**src/rtl/mux_sel_serializer.sv**
```systemverilog
// rtl/mux_sel_serializer.sv - byte-to-bit serializer driving an external 8:1 bit-select mux
// Holds the accepted byte on mux_in, steps mux_sel, streams mux_out with optional parity and idle gap.
module mux_sel_serializer #(
  parameter int GAP_CYCLES = 1,
  parameter int PARITY_ODD = 0
) (
  input  logic       clk,
  input  logic       rst_n,
  input  logic       s_valid,
  output logic       s_ready,
  input  logic [7:0] s_data,
  input  logic       s_msb_first,
  input  logic       s_parity_en,
  output logic [7:0] mux_in,
  output logic [2:0] mux_sel,
  input  logic       mux_out,
  output logic       ser_valid,
  input  logic       ser_ready,
  output logic       ser_bit,
  output logic       ser_first,
  output logic       ser_last,
  output logic       busy
);

  typedef enum logic [1:0] {IDLE, SHIFT, PARITY, GAP} state_t;

  localparam logic [3:0] GAP_LOAD = (GAP_CYCLES > 0) ? 4'(GAP_CYCLES - 1) : 4'd0;
  localparam logic       PAR_INIT = 1'(PARITY_ODD);

  state_t     state, state_nxt;
  logic [2:0] idx;
  logic [2:0] idx_nxt;
  logic       par_acc;
  logic [3:0] gap_cnt;
  logic       msb_first_q;
  logic       parity_en_q;
  logic       xfer;

  assign idx_nxt = idx + 3'd1;
  assign xfer    = ser_valid && ser_ready;

  always_ff @(posedge clk or negedge rst_n) begin
    if (!rst_n) begin
      state <= IDLE;
    end else begin
      state <= state_nxt;
    end
  end

  always_comb begin
    state_nxt = state;
    case (state)
      IDLE: begin
        if (s_valid) state_nxt = SHIFT;
      end
      SHIFT: begin
        if (ser_ready && idx == 3'd7) begin
          if (parity_en_q)         state_nxt = PARITY;
          else if (GAP_CYCLES > 0) state_nxt = GAP;
          else                     state_nxt = IDLE;
        end
      end
      PARITY: begin
        if (ser_ready) state_nxt = (GAP_CYCLES > 0) ? GAP : IDLE;
      end
      GAP: begin
        if (gap_cnt == 4'd0) state_nxt = IDLE;
      end
      default: state_nxt = IDLE;
    endcase
  end

  always_comb begin
    s_ready   = (state == IDLE);
    busy      = (state != IDLE);
    ser_valid = (state == SHIFT) || (state == PARITY);
    ser_bit   = (state == SHIFT) ? mux_out : par_acc;
    ser_first = (state == SHIFT) && (idx == 3'd0);
    ser_last  = ((state == SHIFT) && (idx == 3'd7) && !parity_en_q) || (state == PARITY);
  end

  // 7 - n in three bits is the bitwise inverse, so msb-first walks 7..0.
  always_ff @(posedge clk or negedge rst_n) begin
    if (!rst_n) begin
      mux_in      <= 8'd0;
      mux_sel     <= 3'd0;
      idx         <= 3'd0;
      par_acc     <= 1'b0;
      gap_cnt     <= 4'd0;
      msb_first_q <= 1'b0;
      parity_en_q <= 1'b0;
    end else begin
      case (state)
        IDLE: begin
          if (s_valid) begin
            mux_in      <= s_data;
            msb_first_q <= s_msb_first;
            parity_en_q <= s_parity_en;
            idx         <= 3'd0;
            par_acc     <= PAR_INIT;
            mux_sel     <= s_msb_first ? 3'd7 : 3'd0;
          end
        end
        SHIFT: begin
          if (xfer) begin
            par_acc <= par_acc ^ mux_out;
            idx     <= idx_nxt;
            if (idx != 3'd7) mux_sel <= msb_first_q ? ~idx_nxt : idx_nxt;
          end
        end
        GAP: begin
          if (gap_cnt != 4'd0) gap_cnt <= gap_cnt - 4'd1;
        end
        default: ;
      endcase
      if (state_nxt == GAP && state != GAP) gap_cnt <= GAP_LOAD;
    end
  end

endmodule

```
**config.mk**
```make
export PLATFORM = asap7
export DESIGN_NAME = mux_sel_serializer
export DESIGN_NICKNAME = d
export VERILOG_FILES = /design/src/rtl/mux_sel_serializer.sv
export SDC_FILE = /design/constraint.sdc
export NUM_CORES = 1
export LEC_CHECK = 0
export BUFFER_PORTS_ARGS = -buffer_cell BUFx2_ASAP7_75t_R
export CORE_UTILIZATION = 49
export CORNER = TC
export DETAILED_ROUTE_END_ITERATION = 10
export PLACE_DENSITY = 0.77
export SLEW_MARGIN = 20
export SYNTH_ARGS = -nofsm -noshare
export SYNTH_HDL_FRONTEND = slang
export SYNTH_SLANG_ARGS = --single-unit
```
**constraint.sdc**
```tcl
# times in ps, capacitances in fF
create_clock -name clk -period 254 [get_ports clk]
set_clock_uncertainty 20 [all_clocks]
set_input_delay 25.4 -clock clk [delete_from_list [all_inputs] [get_ports clk]]
set_output_delay 25.4 -clock clk [all_outputs]
set_load 0.5 [all_outputs]
```
==> results of run 1 <==
==> worst min-delay path by stage <==
stage               depth (start not counted)          to  startpoint  slack, ps
finish                                      4   mux_in[4]   s_data[4]          4
global route                                4   mux_in[4]   s_data[4]          1
CTS                                         4   mux_in[4]   s_data[4]          4
detailed placement                          1  mux_sel[0]       rst_n         24
global placement                            1  mux_sel[0]       rst_n         24
floorplan                                   0  gap_cnt[0]       rst_n        -16
==> tightest hold or removal path: stages <==
cell,delay [ps]
BUFx2,15
BUFx2,17
AND2x2,18
AO21x1,17
==> metal layers <==
| metal | routed length (µm) | vias to the layer above | part of all wire [%] |
|---|---|---|---|
| M7 | 0 | - | 0 |
| M6 | 0 | 0 | 0 |
| M5 | 12 | 0 | 3.2 |
| M4 | 23 | 19 | 6.1 |
| M3 | 197 | 75 | 52 |
| M2 | 144 | 807 | 38 |
| M1 | - | 599 | - |
==> final cells by class <==
| cell class | count | area [µm²] | area share [%] |
|---|---|---|---|
| clock buffers | 4 | 0.292 | 1.09 |
| flip-flops and latches | 23 | 8.72 | 32.5 |
| inverters | 22 | 1.01 | 3.75 |
| well taps | 44 | 1.28 | 4.79 |
| repair buffers | 75 | 6.07 | 22.6 |
| tie cells | 23 | 1.01 | 3.75 |
| multi-input cells | 81 | 8.43 | 31.4 |
==> registers in the layout, indices dropped and copies added, names as in the netlist <==
name	flops
state	2
mux_sel	3
parity_en_q	1
gap_cnt	4
msb_first_q	1
mux_in	8
idx	3
par_acc	1
==> metrics by stage <==
stage / total power (W) / setup slack (ps) / util, %
detailed placement: 0.000613 / 0.847 / 66.8
CTS: 0.000693 / -21.4 / 73.5
finish: 0.000709 / -22.3 / 74.6
global placement: 0.000605 / 5.16 / 66.8
global route: 0.000735 / -29.7 / 74.6
floorplan: 0.000493 / -27.8 / -
==> power breakdown <==
part	total, W	switching (W)	internal [W]	leakage (nW)
sequential	0.000216	0.0000356	0.000181	4.00
combinational	0.000447	0.000184	0.000263	16.4
clock	0.0000466	0.0000304	0.0000161	0.273
total	0.000709	0.000250	0.000459	20.7
==> placed cells by master, fill, tap and decap left out, types with 4 or more instances in the layout <==
cell type	count
NOR2x1	6
TIEHIx1	23
AND3x1	4
NAND2x1	4
DFFASRHQNx1	23
BUFx3	31
AO21x1	23
BUFx2	46
OA21x2	6
INVx1	19
AO32x1	4
AND2x2	11
==> cell families after synthesis <==
group | share of synthesized area (%)
buffers and inverters | 7.34
flip-flops | 47.7
AND/OR/NAND/NOR | 20.8
other | 0.239
AO/OA/AOI/OAI | 20.4
XOR/XNOR | 3.51
==> timing repair <==
item                                    4_1_cts  5_1_grt
endpoints found under the setup margin       10       13
hold buffers                                 17        0
resized for setup                            10        6
hold endpoints to repair                     37        0
pin swaps                                     3        2
gates cloned                                  0        0
setup buffers                                 6        3
==> flow_summary.json, run 1 <==
{
  "synth_top_area_share_pct": 47.7,
  "setup_violations": 9,
  "grt-ovfl-total": 0,
  "ys.flop_type": "DFFASRHQNx1",
  "r2r_cells": 6,
  "dp_cells": 242,
  "clock_latency_ps": 48,
  "gp_congestion": 0.505,
  "fin_cells": 272,
  "start_util_pct": 50.9,
  "syn_avg_cell_area_um2": 0.139,
  "clock.fmax_mhz": 3620,
  "ios": 32,
  "status": "finished, violations left",
  "final_area_um2": 26.8,
  "drv_cap": 0,
  "ys_seq_area_share_pct": 47.7,
  "die_x_um": 8.11,
  "grt_pass1_vias": 1452,
  "finalMaxSlewViolations": 0,
  "rsz0062_at_grt": "true",
  "hpwl_um": 276,
  "critPathTopFamily": "flip-flops",
  "fin_hold_ws_ps": 4.09,
  "min_period_over_period_pct": 109,
  "synth.largest_area_cell": "DFFASRHQNx1",
  "ir_drop_mv": 7.13,
  "tightest_slew_ps": 102,
  "busiest_layer": "M2",
  "crit_top_cell": "BUFx3",
  "cp.depth": 4,
  "critical_path_required_ps": 209,
  "via_per_inst": 5.51,
  "crit_start": "state[1]",
  "cts.sink_count": 23,
  "drt_wl_total_um": 378,
  "yosysUniqueCellTypes": 26,
  "hold_path_class": "input port to register",
  "synthTopCellsByArea": "DFFASRHQNx1 48%, AO21x1 11%, AND2x2 5.7%",
  "critPathLaunchType": "register",
  "place_area_um2": 24.0,
  "vias": 1500,
  "worstPathArrival_ps": 231,
  "slew_headroom_pct": 68.1,
  "grt_use_m3_pct": 15.9,
  "crit_chain": "BUFx3 -> AND3x4 -> AO21x1 -> BUFx3",
  "nFillCells": 184,
  "critPathBufInv": 2,
  "syn2layout_area_growth_pct": 46.6,
  "use_m4_pct": 1.75,
  "use_m2_pct": 16.2,
  "yosysWarnings": 1,
  "coreArea_um2": 35.9,
  "cellLeakagePower_nw": 20.7,
  "grtUsageTotal_pct": 7.41,
  "r2r_start": "idx[2]",
  "grt_max_degree": 24,
  "p_per_area_mw_per_mm2": 26500,
  "grt_pass1_wl_um": 644,
  "crit_end": "ser_last",
  "drive_gt1_share_pct": 49.6,
  "violations": "negative setup slack",
  "netlist_instances": 132,
  "die_area_um2": 65.7,
  "drc": 0,
  "clkTransAtPathRegs_ps": 37,
  "cp-end-kind": "output port",
  "cts_root_buf": "BUFx2",
  "std_cell_rows": 22,
  "yosys_register_bits": 23,
  "antennaDiodeCount": 0,
  "layout_setup_ws_ps": -22.3,
  "ant_nets": 0,
  "cts.path.max_buffers": 2,
  "nets": 244,
  "crit_path_max_incr_delay_ps": 80,
  "wl_per_cell_um": 1.39,
  "cts_tree": "done",
  "tns_ps": -128,
  "firstDrtPassIters": 2,
  "min_period_ps": 276,
  "yosysMostFrequentCell": "AO21x1",
  "crit_type": "register to output port",
  "htree_levels": 1,
  "r2r_slack_ps": -15,
  "async_flop_share_pct": 100,
  "drt_iter0_drc": 18,
  "synth_area_um2": 18.3,
  "synth_common_cells": "24 x AO21x1, 23 x DFFASRHQNx1, 22 x INVx1",
  "r2r_end": "gap_cnt[1]",
  "die_y_um": 8.11,
  "crit_slowest_cell": "DFFASRHQNx1",
  "final_hold_viol_count": 0,
  "crit_fanout": 5,
  "cts_buffers": 3,
  "portBuffers": 31
}
Note: power is estimated with default switching activity, not from simulation.
==> run 2, diff against run 1 <==
--- a/config.mk
+++ b/config.mk
@@ -5,11 +5,12 @@
 export SDC_FILE = /design/constraint.sdc
 export NUM_CORES = 1
 export LEC_CHECK = 0
+export ABC_AREA = 1
 export BUFFER_PORTS_ARGS = -buffer_cell BUFx2_ASAP7_75t_R
 export CORE_UTILIZATION = 49
 export CORNER = TC
 export DETAILED_ROUTE_END_ITERATION = 10
-export PLACE_DENSITY = 0.77
+export PLACE_DENSITY = 0.76
 export SLEW_MARGIN = 20
 export SYNTH_ARGS = -nofsm -noshare
 export SYNTH_HDL_FRONTEND = slang
==> run 2 against run 1 <==
  * The run still ends with negative setup slack unresolved
  * Worst setup slack worse by 15 ps
  * Power is 20% higher
  * Cell count is 12% higher
  * Clock power is 35% higher
  * First-iteration DRC count is 110% higher
  * Critical path depth is 3 higher
==> flow_summary.json, run 2 <==
{
  "r2r_cells": 8,
  "firstDrtPassIters": 3,
  "coreArea_um2": 38.9,
  "nets": 275,
  "crit_start": "state[1]",
  "antennaDiodeCount": 0,
  "grt_pass1_vias": 1682,
  "top_regs": "mux_in: 8 flops, gap_cnt: 4 flops",
  "layout_common_cells": "58 x BUFx2, 26 x BUFx3, 25 x INVx1",
  "drc": 0,
  "grt_max_degree": 24,
  "fin_cells": 305,
  "crit_fanout": 4,
  "cts_buffers": 3,
  "synth_top_area_share_pct": 44.2,
  "final_area_um2": 30.6,
  "combPwrFrac_pct": 67.4,
  "regMostFlops": "mux_in",
  "dp_slack_ps": -3.85,
  "async_flop_share_pct": 100,
  "via_per_inst": 5.64,
  "portBuffers": 31,
  "pwr-share-seq_pct": 25.1,
  "clock_latency_ps": 51,
  "ys.flop_type": "DFFASRHQNx1",
  "synth.largest_area_cell": "DFFASRHQNx1",
  "clock.fmax_mhz": 3440,
  "syn2layout_area_growth_pct": 55.1,
  "violations": "negative setup slack",
  "die_y_um": 8.34,
  "m3_wirelength_um": 258,
  "start_util_pct": 50.7,
  "hpwl_um": 316,
  "gp_congestion": 0.518,
  "crit_type": "register to output port",
  "min_period_ps": 291,
  "cts_tree": "done",
  "tightest_slew_ps": 102,
  "cts.path.max_buffers": 2,
  "drv_cap": 0,
  "grtUsageTotal_pct": 8.70,
  "drt_wl_total_um": 469,
  "ys_seq_area_share_pct": 44.2,
  "drive_gt1_share_pct": 47.9,
  "drt_iter0_drc": 38,
  "rsz0062_at_grt": "true",
  "netlist_instances": 146,
  "p_per_area_mw_per_mm2": 27800,
  "layout_commonest_cell": "BUFx2",
  "cts.sink_count": 23,
  "r2r_slack_ps": -23,
  "die_area_um2": 69.6,
  "synth_area_um2": 19.7,
  "yosysUniqueCellTypes": 24,
  "yosys_register_bits": 23,
  "tns_ps": -253,
  "grt-ovfl-total": 0,
  "largest_register_ffs": 8,
  "r2r_start": "state[0]",
  "setup_violations": 14,
  "synthTopCellsByArea": "DFFASRHQNx1 44%, OAI21x1 9.5%, INVx1 6.4%",
  "clkTransAtPathRegs_ps": 43,
  "min_period_over_period_pct": 115,
  "r2r_end": "gap_cnt[1]",
  "layout_setup_ws_ps": -37.1,
  "die_x_um": 8.34,
  "status": "finished, violations left",
  "cts_root_buf": "BUFx2",
  "switching_share_pct": 41.2,
  "htree_levels": 1,
  "yosysMostFrequentCell": "INVx1",
  "crit_end": "ser_last",
  "fin_hold_ws_ps": 4.10,
  "critPathLaunchType": "register",
  "ant_nets": 0,
  "vias": 1719,
  "grt_pass1_wl_um": 756,
  "wl_per_cell_um": 1.54,
  "cp-end-kind": "output port",
  "p_int_w": 0.000499,
  "hold_path_class": "input port to register",
  "final_hold_viol_count": 0,
  "ios": 32,
  "synth_common_cells": "29 x INVx1, 23 x DFFASRHQNx1, 16 x OAI21x1",
  "slew_headroom_pct": 68.2,
  "yosysWarnings": 1,
  "wl_m4_um": 40,
  "finalMaxSlewViolations": 0,
  "wl_m2_um": 145,
  "syn_avg_cell_area_um2": 0.135,
  "critical_path_required_ps": 209,
  "p_clk_share_pct": 7.4,
  "dp_cells": 261,
  "ir_drop_mv": 8.77,
  "worstPathArrival_ps": 246,
  "power.switching_w": 0.000350,
  "place_area_um2": 25.9,
  "cellLeakagePower_nw": 24.3,
  "std_cell_rows": 23
}
[run 2: cells by family (layout without fill, tap and decap cells)]
kind of cell / after synthesis / after routing / share of synthesized area [%]
AOI/OAI and AO/OA: 37 / 37 / 20.4
xor gates and xnor gates: 5 / 5 / 4.07
buffers and inverters: 37 / 127 / 9.32
DFF: 23 / 23 / 44.2
other: 1 / 23 / 0.222
and+or+nand+nor: 43 / 44 / 21.7
[run 2: metrics by stage]
stage          util [%]  total power, W
3_5_place_dp       66.6        0.000696
3_3_place_gp       66.6        0.000684
5_1_grt            78.6        0.000881
2_1_floorplan         -        0.000548
4_1_cts            76.6        0.000821
6_report           78.6        0.000849
[run 2: worst min-delay path by stage]
stage / startpoint / end / slack, ps / cells after the start
CTS: s_data[4] / mux_in[4] / 0.8 / 4
global placement: rst_n / idx[0] / 24 / 1
finish: s_parity_en / parity_en_q / 4 / 4
floorplan: rst_n / gap_cnt[0] / -16 / 0
detailed placement: rst_n / idx[2] / 25 / 1
global route: s_msb_first / msb_first_q / 2 / 4
[run 2: worst max-delay path: stages (launching register included)]
cell and delay (ps):
DFFASRHQNx1 72, INVx2 18, NOR2x2 19, BUFx6f 23
NAND2x2 12, INVx1 10, AO21x1 22, BUFx3 18
[run 2: power by group through the flow]
| stage | clock network [W] | registers (W) | logic [W] |
|---|---|---|---|
| 6_report | 0.0000631 | 0.000213 | 0.000572 |
| 4_1_cts | 0.0000625 | 0.000213 | 0.000545 |
| 3_3_place_gp | 0 | 0.000217 | 0.000467 |
| 5_1_grt | 0.0000664 | 0.000217 | 0.000598 |
| 3_5_place_dp | 0 | 0.000218 | 0.000478 |
| 2_1_floorplan | 0 | 0.000215 | 0.000333 |
[run 2: per-layer routing]
| layer | GRT usage, % | vias up | share of wire (%) |
|---|---|---|---|
| M1 | - | 659 | - |
| M2 | 16.9 | 932 | 31 |
| M3 | 20.0 | 106 | 55 |
| M4 | 1.75 | 22 | 8.5 |
| M5 | 3.43 | 0 | 5.3 |
| M6 | 0 | 0 | 0 |
| M7 | 0 | - | 0 |
[run 2: final cells by class]
cell class	count	area [µm²]
Inverter	32	1.53
Timing Repair Buffer	91	7.74
Fill cell	168	8.33
Sequential cell	23	8.72
Multi-Input combinational cell	86	9.81
Tie cell	23	1.01
Clock buffer	4	0.423
Tap cell	46	1.34
[run 2: repair_timing]
| action | in CTS | in global routing |
|---|---|---|
| cloned | 0 | 1 |
| hold buffers | 28 | 2 |
| setup buffers | 9 | 3 |
| pin swaps | 7 | 16 |
| endpoints found under the setup margin | 12 | 22 |
| hold endpoints to repair | 37 | 2 |
| gates resized for setup | 19 | 8 |
